===== src/rtl/cla_nibble_seq.sv =====
// cla_nibble_seq
//   Multi-cycle adder/subtractor. One 4-bit carry-lookahead cell is reused
//   across the NIB = WIDTH/4 nibbles of the operands, least significant
//   nibble first, with the inter-nibble carry held in a register. Latency
//   is NIB cycles from accept to result; throughput is one operation per
//   NIB+2 cycles.
//
//   Optional feature macro: CLA_SEQ_OVF_EN adds the signed-overflow output.
//
// Ports
//   clk        clock, rising edge
//   rst        asynchronous active-high reset
//   in_valid   operand pair valid
//   in_ready   block can accept an operation (IDLE only)
//   a, b       operands, WIDTH bits
//   sub        0 = a+b, 1 = a-b
//   out_valid  result valid (DONE only)
//   out_ready  consumer accepts the result
//   sum        registered result, WIDTH bits
//   c_out      carry out of the MSB (for subtract, 1 = no borrow)
//   ovf        signed overflow (only with CLA_SEQ_OVF_EN)
//   fsm_state  debug view of the controller state (0 IDLE, 1 RUN, 2 DONE)
//
// Handshake semantics (both sides): a transfer happens on a rising edge
// where valid and ready are both high. in_ready depends only on state, and
// out_valid depends only on state; neither combinationally follows the
// other side's valid/ready.

module cla_nibble_seq #(
  parameter int WIDTH = 16
) (
  input  logic             clk,
  input  logic             rst,
  input  logic             in_valid,
  output logic             in_ready,
  input  logic [WIDTH-1:0] a,
  input  logic [WIDTH-1:0] b,
  input  logic             sub,
  output logic             out_valid,
  input  logic             out_ready,
  output logic [WIDTH-1:0] sum,
  output logic             c_out,
`ifdef CLA_SEQ_OVF_EN
  output logic             ovf,
`endif
  output logic [1:0]       fsm_state
);

  localparam int NIB  = WIDTH / 4;
  localparam int IDXW = (NIB > 1) ? $clog2(NIB) : 1;

  generate
    if ((WIDTH % 4) != 0 || WIDTH < 4) begin : g_bad_width
      $error("cla_nibble_seq: WIDTH must be a multiple of 4 and >= 4");
    end
  endgenerate

  typedef enum logic [1:0] {
    IDLE = 2'd0,
    RUN  = 2'd1,
    DONE = 2'd2
  } state_t;

  state_t            state;
  state_t            state_nxt;
  logic [WIDTH-1:0]  op_a;
  logic [WIDTH-1:0]  op_b;     // already inverted for subtract
  logic              carry;
  logic [IDXW-1:0]   idx;
  logic              last;

  // Carry-lookahead nibble cell
  logic [3:0]        nib_a;
  logic [3:0]        nib_b;
  logic [3:0]        g;
  logic [3:0]        p;
  logic [4:0]        c;
  logic [3:0]        nib_sum;

  assign fsm_state = state;
  assign last      = (idx == IDXW'(NIB - 1));

  assign nib_a = op_a[4*idx +: 4];
  assign nib_b = op_b[4*idx +: 4];

  always_comb begin
    g    = nib_a & nib_b;
    p    = nib_a ^ nib_b;
    c[0] = carry;
    c[1] = g[0] | (p[0] & c[0]);
    c[2] = g[1] | (p[1] & g[0]) | (p[1] & p[0] & c[0]);
    c[3] = g[2] | (p[2] & g[1]) | (p[2] & p[1] & g[0])
         | (p[2] & p[1] & p[0] & c[0]);
    c[4] = g[3] | (p[3] & g[2]) | (p[3] & p[2] & g[1])
         | (p[3] & p[2] & p[1] & g[0]) | (p[3] & p[2] & p[1] & p[0] & c[0]);
    nib_sum = p ^ c[3:0];
  end

  // State register
  always_ff @(posedge clk or posedge rst) begin
    if (rst) begin
      state <= IDLE;
    end else begin
      state <= state_nxt;
    end
  end

  // Next state and handshake outputs
  always_comb begin
    state_nxt = state;
    in_ready  = 1'b0;
    out_valid = 1'b0;
    case (state)
      IDLE: begin
        in_ready = 1'b1;
        if (in_valid) state_nxt = RUN;
      end
      RUN: begin
        if (last) state_nxt = DONE;
      end
      DONE: begin
        out_valid = 1'b1;
        if (out_ready) state_nxt = IDLE;
      end
      default: state_nxt = IDLE;
    endcase
  end

  // Datapath registers
  always_ff @(posedge clk or posedge rst) begin
    if (rst) begin
      op_a  <= '0;
      op_b  <= '0;
      carry <= 1'b0;
      idx   <= '0;
      sum   <= '0;
      c_out <= 1'b0;
`ifdef CLA_SEQ_OVF_EN
      ovf   <= 1'b0;
`endif
    end else begin
      case (state)
        IDLE: begin
          if (in_valid) begin
            op_a  <= a;
            op_b  <= sub ? ~b : b;
            // Subtract is a + ~b + 1: the +1 enters as the initial carry.
            carry <= sub;
            idx   <= '0;
          end
        end
        RUN: begin
          sum[4*idx +: 4] <= nib_sum;
          carry           <= c[4];
          idx             <= idx + IDXW'(1);
          if (last) begin
            c_out <= c[4];
`ifdef CLA_SEQ_OVF_EN
            // Signed overflow: carry into the MSB differs from carry out.
            ovf   <= c[4] ^ c[3];
`endif
          end
        end
        default: begin
        end
      endcase
    end
  end

endmodule

===== config.mk =====
export PLATFORM = asap7
export DESIGN_NAME = cla_nibble_seq
export DESIGN_NICKNAME = d
export VERILOG_FILES = /design/src/rtl/cla_nibble_seq.sv
export SDC_FILE = /design/constraint.sdc
export NUM_CORES = 1
export LEC_CHECK = 0
export ABC_AREA = 1
export BUFFER_PORTS_ARGS = -buffer_cell BUFx2_ASAP7_75t_R
export CAP_MARGIN = 30
export CORE_MARGIN = 1
export CORE_UTILIZATION = 60
export CORNER = BC
export DETAILED_ROUTE_END_ITERATION = 6
export PLACE_DENSITY_LB_ADDON = 0.12
export SYNTH_ARGS = -nofsm -noshare
export SYNTH_HDL_FRONTEND = slang
export SYNTH_SLANG_ARGS = --single-unit

===== constraint.sdc =====
# times in ps, capacitances in fF
create_clock -name clk -period 550 [get_ports clk]
set_input_delay 55 -clock clk [delete_from_list [all_inputs] [get_ports clk]]
set_output_delay 55 -clock clk [all_outputs]
set_load 1 [all_outputs]

==> results of run 1 <==
-- worst max-delay path, stage by stage (launching register included) --
cell         delay [ps]
DFFASRHQNx1          83
BUFx3                45
INVx4                25
NAND2x2              17
OA22x2               22
OA211x2              28
FAx1                 19
INVx1                20
FAx1                 57
AO21x1               19
-- cells in the mapped netlist, drive strengths merged --
master,instances,area [um2]
TIEHI,1,0.0437
AO21,48,4.20
XOR2,17,2.73
NAND2,35,3.53
NOR2,85,8.19
AOI21,18,2.10
AND2,5,0.612
OA211,2,0.233
AO32,1,0.117
AOI22,1,0.146
FA,2,0.408
OR2,1,0.175
OA22,2,0.292
DFFASRHQN,54,20.5
OAI21,12,1.40
XNOR2,1,0.175
BUF,15,1.82
AND3,2,0.175
INV,48,2.26
-- worst paths after layout --
check,startpoint,to,slack [ps],depth (start not counted)
setup reg to reg,idx[0]$_DFFE_PP0P_,sum[13]$_DFFE_PP0P_,198,9
setup / recovery,idx[0]$_DFFE_PP0P_,sum[13]$_DFFE_PP0P_,198,9
max in group asynchronous,rst,sum[2]$_DFFE_PP0P_,471,3
hold / removal,a[13],op_a[13]$_DFFE_PP0P_,21,2
min in group asynchronous,rst,op_b[8]$_DFFE_PP0P_,37,3
hold reg to reg,sum[11]$_DFFE_PP0P_,sum[11]$_DFFE_PP0P_,49,3
-- cell families (layout without fill, tap and decap cells) --
family                     Yosys count  count (layout)  share of synthesized area (%)
other                                1              54                         0.0891
adders and majority gates            2               2                          0.832
and+or+nand+nor                    128             128                           25.8
xor gates and xnor gates            18              18                           5.91
DFF                                 54              54                           41.7
AOI/OAI and AO/OA                   84              84                           17.3
buffers and inverters               63             115                           8.32
-- routing by layer --
| layer | vias to the layer above | track usage (%) |
|---|---|---|
| M1 | 1228 | - |
| M2 | 1656 | 17.7 |
| M3 | 147 | 16.8 |
| M4 | 31 | 2.66 |
| M5 | 0 | 2.46 |
| M6 | 0 | 0 |
| M7 | - | 0 |
-- layout make-up --
type / count / area, um2
fill: 460 / 23.1
clock buffer: 6 / 0.539
sequential: 54 / 20.5
tie: 54 / 2.36
multi-input combinational: 232 / 24.5
tap: 66 / 1.92
clock inverter: 1 / 0.0729
inverter: 48 / 2.26
timing repair buffer: 60 / 4.65
-- flip-flops by register name, indices dropped and copies added, names as in the netlist --
register	count
fsm_state	2
op_a	16
carry	1
sum	16
c_out	1
idx	2
op_b	16
-- report_power, final --
part	internal [uW]	leakage (uW)	total, uW	switching, uW
registers	253	0.00620	335	81.8
logic	273	0.0211	634	361
clock network	21.7	0.000419	65.8	44.1
total	547	0.0277	1030	487
-- stage by stage --
step	total power (uW)	area [um2]	std cells	utilization [%]
2_1_floorplan	911	51.4	403	-
3_3_place_gp	967	55.8	513	69.9
3_5_place_dp	974	55.8	513	69.9
4_1_cts	1040	56.5	520	70.7
5_1_grt	1080	56.8	521	71.1
6_report	1030	56.8	521	71.1
==> run metrics, run 1 <==
fraction of layout cells with a size suffix above 1 27.3%; Total Routing Usage GR 8.08%; Hold Worst Slack 21.0 ps; Die Y 11.0 um; worst-path fanout max 14; unrepaired setup endpoints after global routing false; status finished, final reports clean; Initial Util 61.4%; post-CTS sizing 0; max-slew violations 0; I/O pin count between 50 and 60; CTS Buf Count 5; Post-Syn Area 49.1 um2; cts hold-fix bufs 0; Peak Freq 2840 MHz; clk slew on worst S/H paths 34 ps; Max clock buf depth 2; post-synth cell types 30; M4 wire len about 65 um; Arr. time, crit path between 300 and 400 ps; Pleak ~0.028 uW; # rows 33; final setup fails 0; die area 122 um2; register area share after synthesis around two fifths; CTS tree built; leading cell type in the layout, fill and taps excluded NOR2x1; remaining antenna violation count 0; Antenna diodes 0; # DRC 0; first-pass GRT wire length 1.32 mm; MaxCap Viol Count 0; Worst Setup Start Kind flip-flop; synthesis warning total 1; CTS sink cnt 54; Cells after Synth 350; crit share post-route 63.9%; M3 WL 392 um; Post-CTS Setup Bufs 0; Final Hold Vio Count 0; Req. time, crit path 579 ps; Post-Syn Area per Cell 0.140 um2; TritonRoute pass-1 iters 2; vias in the first global route 2957; pin count of the biggest net entering global routing 66; post-detail-place hpwl 608 um; Final min period about 350 ps; worst skew pair latency 42 ps; DR WL/cell 1.47 um; total negative slack 0 ps; Pwr Density 18200 mW/mm2; final wirelength 765 um; CTS root buffer BUFx2; Die X 11.0 um; number of synthesized register bits 54; H-tree depth 2; growth of design area from synthesis to finish 15.7%; DR vias about 3k; Final Skew a little over 5 ps; # port buffers 57; routability cong. 0.527; peak supply drop 0.00467 V; min-delay worst type in -> reg; Final #Nets between 400 and 500; most frequent cells in the layout 72 x NOR2x1, 62 x BUFx2, 54 x DFFASRHQNx1, 54 x TIEHIx1, 48 x AO21x1; Core Region ~80 um2; vias per inst 5.88; Worst-Margin Slew around 140 ps; initial drt markers 71; GR Overflow Total 0; DR top layer M5; Rel. slew slack 57.2%; critical path type reg -> reg; M2 wire length 278 um; Worst setup EP type flip-flop; worst setup margin 198 ps; Setup Slack @ Placement 206 ps
Power figures use the tool's default switching activity.
==> run 2: changes to the inputs <==
Settings changed: CORE_UTILIZATION 60 to 52.
Clock period 550 ps to 300 ps, I/O delays scaled along.
==> run 2 against run 1 <==
First-iteration DRC count is 9.9% lower. Setup slack worse by 180 ps. Clock skew is 0.22 ps higher. Critical endpoint is now sum[5]$_DFFE_PP0P_.
==> run metrics, run 2 (same netlist as run 1, synthesis figures left out) <==
post-CTS sizing 0 (unchanged); DR WL/cell 1.43 um (-2.4%); Final Skew 5.27 ps (+0.218 ps); hold path depth 3 (+1); Final Hold Vio Count 0 (unchanged); H-tree depth 2 (unchanged); Initial Util 53.7% (-7.7 points); Post-CTS Setup Bufs 0 (unchanged); MaxCap Viol Count 0 (unchanged); first-pass GRT wire length 1.38 mm (+4.7%); clk slew on worst S/H paths 39 ps (+5 ps); Core Region 91.3 um2 (+14%); # rows 35 (+6.1%); status finished, final reports clean; most frequent cells in the layout 79 x BUFx2, 72 x NOR2x1, 54 x DFFASRHQNx1, 54 x TIEHIx1, 48 x AO21x1; CTS sink cnt 54 (unchanged); growth of design area from synthesis to finish 18.9%; Worst Setup Start Kind flip-flop; vias per inst 5.70 (-3.1%); leading cell type in the layout, fill and taps excluded BUFx2; Worst-Margin Slew 119 ps (-17.9 ps); remaining antenna violation count 0 (unchanged); # DRC 0 (unchanged); min-delay worst type in -> reg; final setup fails 0 (unchanged); fraction of layout cells with a size suffix above 1 30.6% (+3.4 points); CTS Buf Count 5 (unchanged); biggest registers after layout op_a (16), op_b (16), sum (16); max-slew violations 0 (unchanged); TritonRoute pass-1 iters 4 (+2); M2 wire length 315 um (+13%); Max clock buf depth 2 (unchanged); fillers 503 (+9.3%); Setup Slack @ Placement 22.6 ps (-184 ps); cell mode on critical path FAx1; GR Overflow Total 0 (unchanged); critical path type reg -> reg; Final min period 284 ps (-67.5 ps); Peak Freq 3520 MHz (+24%); total negative slack 0 ps (unchanged); Worst setup EP type flip-flop; # port buffers 57 (unchanged); die area 137 um2 (+13%); slowest CP cell FAx1; Pwr Density 32700 mW/mm2 (+80%); Reg2Reg Depth 8 (-1); CTS root buffer BUFx2; Die Y 11.7 um (+6.1%); crit share post-route 94.7% (+31 points); Pleak 0.0285 uW (+3.1%); initial drt markers 64 (-9.9%); vias in the first global route 3026 (+2.3%); worst setup margin 15.8 ps (-183 ps); routability cong. 0.528 (+0.11%); M4 wire len 61 um (-6.2%); peak supply drop 0.00939 V (+100%); slowest stage delay, CP 59 ps (-24 ps); I/O pin count 58 (unchanged); M3 WL 371 um (-5.4%); Total Routing Usage GR 7.57% (-0.51 points); unrepaired setup endpoints after global routing false; DR vias 3116 (+1.8%); crit-path cells INVx3 > NAND2x2 > OA22x2 > OA211x2 > FAx1 > INVx1 > FAx1 > AO21x1; Hold Worst Slack 4.84 ps (-16.2 ps); pin count of the biggest net entering global routing 55 (-17%); Final #Nets 515 (+4.3%); Antenna diodes 0 (unchanged); Arr. time, crit path 316 ps (-65 ps); final wirelength 784 um (+2.5%); post-detail-place hpwl 613 um (+0.74%); Die X 11.7 um (+6.1%); final core area utilization 63.9% (-7.2 points); CTS tree built; worst skew pair latency 45 ps (+3 ps); Req. time, crit path 332 ps (-247 ps); Rel. slew slack 62.8% (+5.6 points); worst-path fanout max 12 (-2)
==> run 2: cell count changes in the layout (fill, tap and decap cells not counted), sizes merged <==
cell | before | now
INV | 49 | 51
BUF | 66 | 86
==> run 2: layout make-up <==
| cell class | count | area (um2) | share of cell area, % |
|---|---|---|---|
| multi-input combinational | 232 | 24.5 | 42.0 |
| sequential | 54 | 20.5 | 35.1 |
| timing repair buffer | 81 | 6.07 | 10.4 |
| tie | 54 | 2.36 | 4.05 |
| inverter | 48 | 2.26 | 3.87 |
| tap | 70 | 2.04 | 3.50 |
| clock buffer | 5 | 0.365 | 0.625 |
| clock inverter | 3 | 0.292 | 0.500 |
==> run 2: where the power goes <==
part           internal [uW]  switching (uW)
Sequential               464             132
Clock                   32.1            94.6
Combinational            504             683
==> run 2: timing repair <==
item / CTS / global route
endpoints found under the hold margin: 17 / 0
hold buffers: 17 / 0
endpoints found under the setup margin: 0 / 0
==> run 2: final timing paths <==
kind	startpoint	endpoint	slack, ps
setup reg to reg	idx[1]$_DFFE_PP0P_	sum[5]$_DFFE_PP0P_	16
setup / recovery	idx[1]$_DFFE_PP0P_	sum[5]$_DFFE_PP0P_	16
min in group asynchronous	rst	op_b[11]$_DFFE_PP0P_	13
hold / removal	a[0]	op_a[0]$_DFFE_PP0P_	5
max in group asynchronous	rst	op_a[14]$_DFFE_PP0P_	255
hold reg to reg	sum[15]$_DFFE_PP0P_	sum[15]$_DFFE_PP0P_	49
==> run 2: per-layer routing <==
metal  track usage (%)  part of all wire [%]  vias to the layer above
M1                   -                     -                     1271
M2                17.5                    40                     1674
M3                14.8                    47                      136
M4                2.47                   7.8                       35
M5                2.47                   4.6                        0
M6                   0                     0                        0
M7                   0                     0                        -
==> run 2: stage by stage <==
stage	instance area, um2	power (uW)	std cells
floorplan	51.4	1670	403
global placement	56.5	1780	522
detailed placement	56.5	1790	522
CTS	58.3	1920	547
global route	58.3	1990	547
finish	58.3	1910	547
==> run 2: worst max-delay path, delay by kind of cell (launching register included) <==
family          cells  cell delay [ps]
simple gates        1               21
flops               1               54
compound gates      3               69
fa+ha+maj           2               78
buf+inv             2               47
==> run 3: changes to the inputs <==
Settings changed: PLACE_DENSITY set to 0.77, PLACE_DENSITY_LB_ADDON 0.12 to not set.
==> run 3 against run 2 <==
Sequential power about the same. Hold slack improved by 0.49 ps. Count of clock-buffer cells in the layout increased by 1. Largest cell class unchanged. Global-route usage decreased by 0.11 points. Non-clock buffer count decreased by 2. Via count increased by 1.2%.
==> run metrics, run 3 (same netlist as run 1, synthesis figures left out) <==
Worst-Margin Slew 128 ps (+8.78 ps); crit-path leading delay family adder cells; Max clock buf depth 2 (unchanged); routing usage on M3 15.1% (+0.34 points); Peak Freq 3530 MHz (+0.22%); CTS tree built; worst skew pair latency 44 ps (about the same); total negative slack 0 ps (unchanged); Reg2Reg Depth 8 (unchanged); Die X 11.7 um (unchanged); CTS root buffer BUFx2; # rows 35 (unchanged); slowest stage delay, CP 60 ps (about the same); vias per inst 5.79 (+1.6%); # DRC 0 (unchanged); Final Hold Vio Count 0 (unchanged); FF-to-FF End sum[1]$_DFFE_PP0P_; remaining antenna violation count 0 (unchanged); Worst setup EP type flip-flop; vias in the first global route 3039 (+0.43%); Worst Setup Start Kind flip-flop; slowest CP cell FAx1; status finished, final reports clean; Hold Worst Slack 5.33 ps (+0.488 ps); Total Routing Usage GR 7.46% (-0.11 points); crit-path cells INVx3 > NAND2x2 > OA22x2 > OA211x2 > FAx1 > INVx1 > FAx1 > AO21x1; initial drt markers 56 (-13%); unrepaired setup endpoints after global routing false; Final #Nets 513 (-0.39%); I/O pin count 58 (unchanged); fraction of layout cells with a size suffix above 1 30.3% (-0.29 points); Post-CTS Setup Bufs 0 (unchanged); H-tree depth 2 (unchanged); worst setup margin 16.4 ps (+0.614 ps); min-delay worst type in -> reg; Core Region 91.3 um2 (unchanged); R2R setup slack 16 ps (about the same); Final Non-Filler Cells 545 (-0.37%); most frequent cells in the layout 79 x BUFx2, 72 x NOR2x1, 54 x DFFASRHQNx1, 54 x TIEHIx1, 48 x AO21x1; post-placement cell count 520 (-0.38%); Pleak 0.0285 uW (-0.26%); CTS sink cnt 54 (unchanged); die area 137 um2 (unchanged); grt peak-use layer M2; Setup Slack @ Placement 21.5 ps (-1.05 ps); biggest registers after layout op_a (16), op_b (16), sum (16); Antenna diodes 0 (unchanged); first-pass GRT wire length 1.36 mm (-1.5%); leading cell type in the layout, fill and taps excluded BUFx2; GR Overflow Total 0 (unchanged); final setup fails 0 (unchanged); # port buffers 57 (unchanged); CTS Buf Count 5 (unchanged); GR Util M2 16.7% (-0.80 points); pin count of the biggest net entering global routing 55 (unchanged); Req. time, crit path 330 ps (-2 ps); routability cong. 0.547 (+3.6%); DR WL/cell 1.46 um (+2.0%); M4 usage 2.38% (-0.088 points); growth of design area from synthesis to finish 18.7%; hold path depth 3 (unchanged); Final Skew 5.27 ps (-0.00359 ps); fillers 504 (+0.20%); CP bufs+invs 2 (unchanged); clk slew on worst S/H paths 38 ps (about the same); TritonRoute pass-1 iters 2 (-2); hold path endpoint op_a[9]$_DFFE_PP0P_; max-slew violations 0 (unchanged); crit share post-route 94.5% (-0.20 points); cell mode on critical path FAx1; final wirelength 797 um (+1.7%); DR vias 3154 (+1.2%); Die Y 11.7 um (unchanged); Arr. time, crit path 313 ps (-3 ps); critical path type reg -> reg; area of the multi-input gates 24.5 um2 (unchanged); Hold Startpoint a[9]; worst-path fanout max 12 (unchanged); FF+latch area 20.5 um2 (unchanged); Pwr Density 32900 mW/mm2 (+0.57%); Rel. slew slack 60.0% (-2.7 points); Initial Util 53.7% (unchanged); MaxCap Viol Count 0 (unchanged); Critical R2R Launch idx[1]$_DFFE_PP0P_; peak supply drop 0.00899 V (-4.3%); post-detail-place hpwl 615 um (+0.34%); Final min period 284 ps (-0.614 ps)
## run 3: layout make-up
class / count / area share, %
timing repair buffer: 79 / 10.1
clock buffer: 6 / 0.926
clock inverter: 2 / 0.325
sequential: 54 / 35.1
tie: 54 / 4.06
multi-input combinational: 232 / 42.1
inverter: 48 / 3.88
tap: 70 / 3.50
## run 3: worst reg2reg max path, stage by stage (launching register included)
cell	delay (ps)
DFFASRHQNx1	54
INVx3	27
NAND2x2	22
OA22x2	23
OA211x2	28
FAx1	18
INVx1	20
FAx1	60
AO21x1	19
## run 3: what timing repair did
item	CTS	global route
hold endpoints to repair	17	0
setup endpoints to repair	0	0
hold buffers	17	0
resized for setup	0	0
## run 3: worst max-delay path by stage
stage	startpoint	cells after the start	to
2_1_floorplan	idx[0]$_DFFE_PP0P_	8	sum[9]$_DFFE_PP0P_
3_3_place_gp	idx[1]$_DFFE_PP0P_	8	sum[1]$_DFFE_PP0P_
6_report	idx[1]$_DFFE_PP0P_	8	sum[1]$_DFFE_PP0P_
5_1_grt	idx[1]$_DFFE_PP0P_	8	sum[1]$_DFFE_PP0P_
3_5_place_dp	idx[1]$_DFFE_PP0P_	8	sum[1]$_DFFE_PP0P_
4_1_cts	idx[1]$_DFFE_PP0P_	8	sum[1]$_DFFE_PP0P_
## run 3: report_power, final
part,internal [uW],switching (uW)
Combinational,501,683
Sequential,464,135
Clock,43.7,90.9
## run 3: metrics by stage
stage / utilization (%) / cell area [um2] / total power (uW)
after global placement: 61.6 / 56.3 / 1780
after detailed placement: 61.6 / 56.3 / 1790
after CTS: 63.8 / 58.2 / 1920
after floorplan: - / 51.4 / 1670
final: 63.8 / 58.2 / 1920
after global routing: 63.8 / 58.2 / 1990
## run 3: layer usage
metal | part of all wire [%] | wire length (um)
M6 | 0 | 0
M3 | 49 | 390
M5 | 4.1 | 33
M2 | 38 | 306
M4 | 8.3 | 66
M7 | 0 | 0
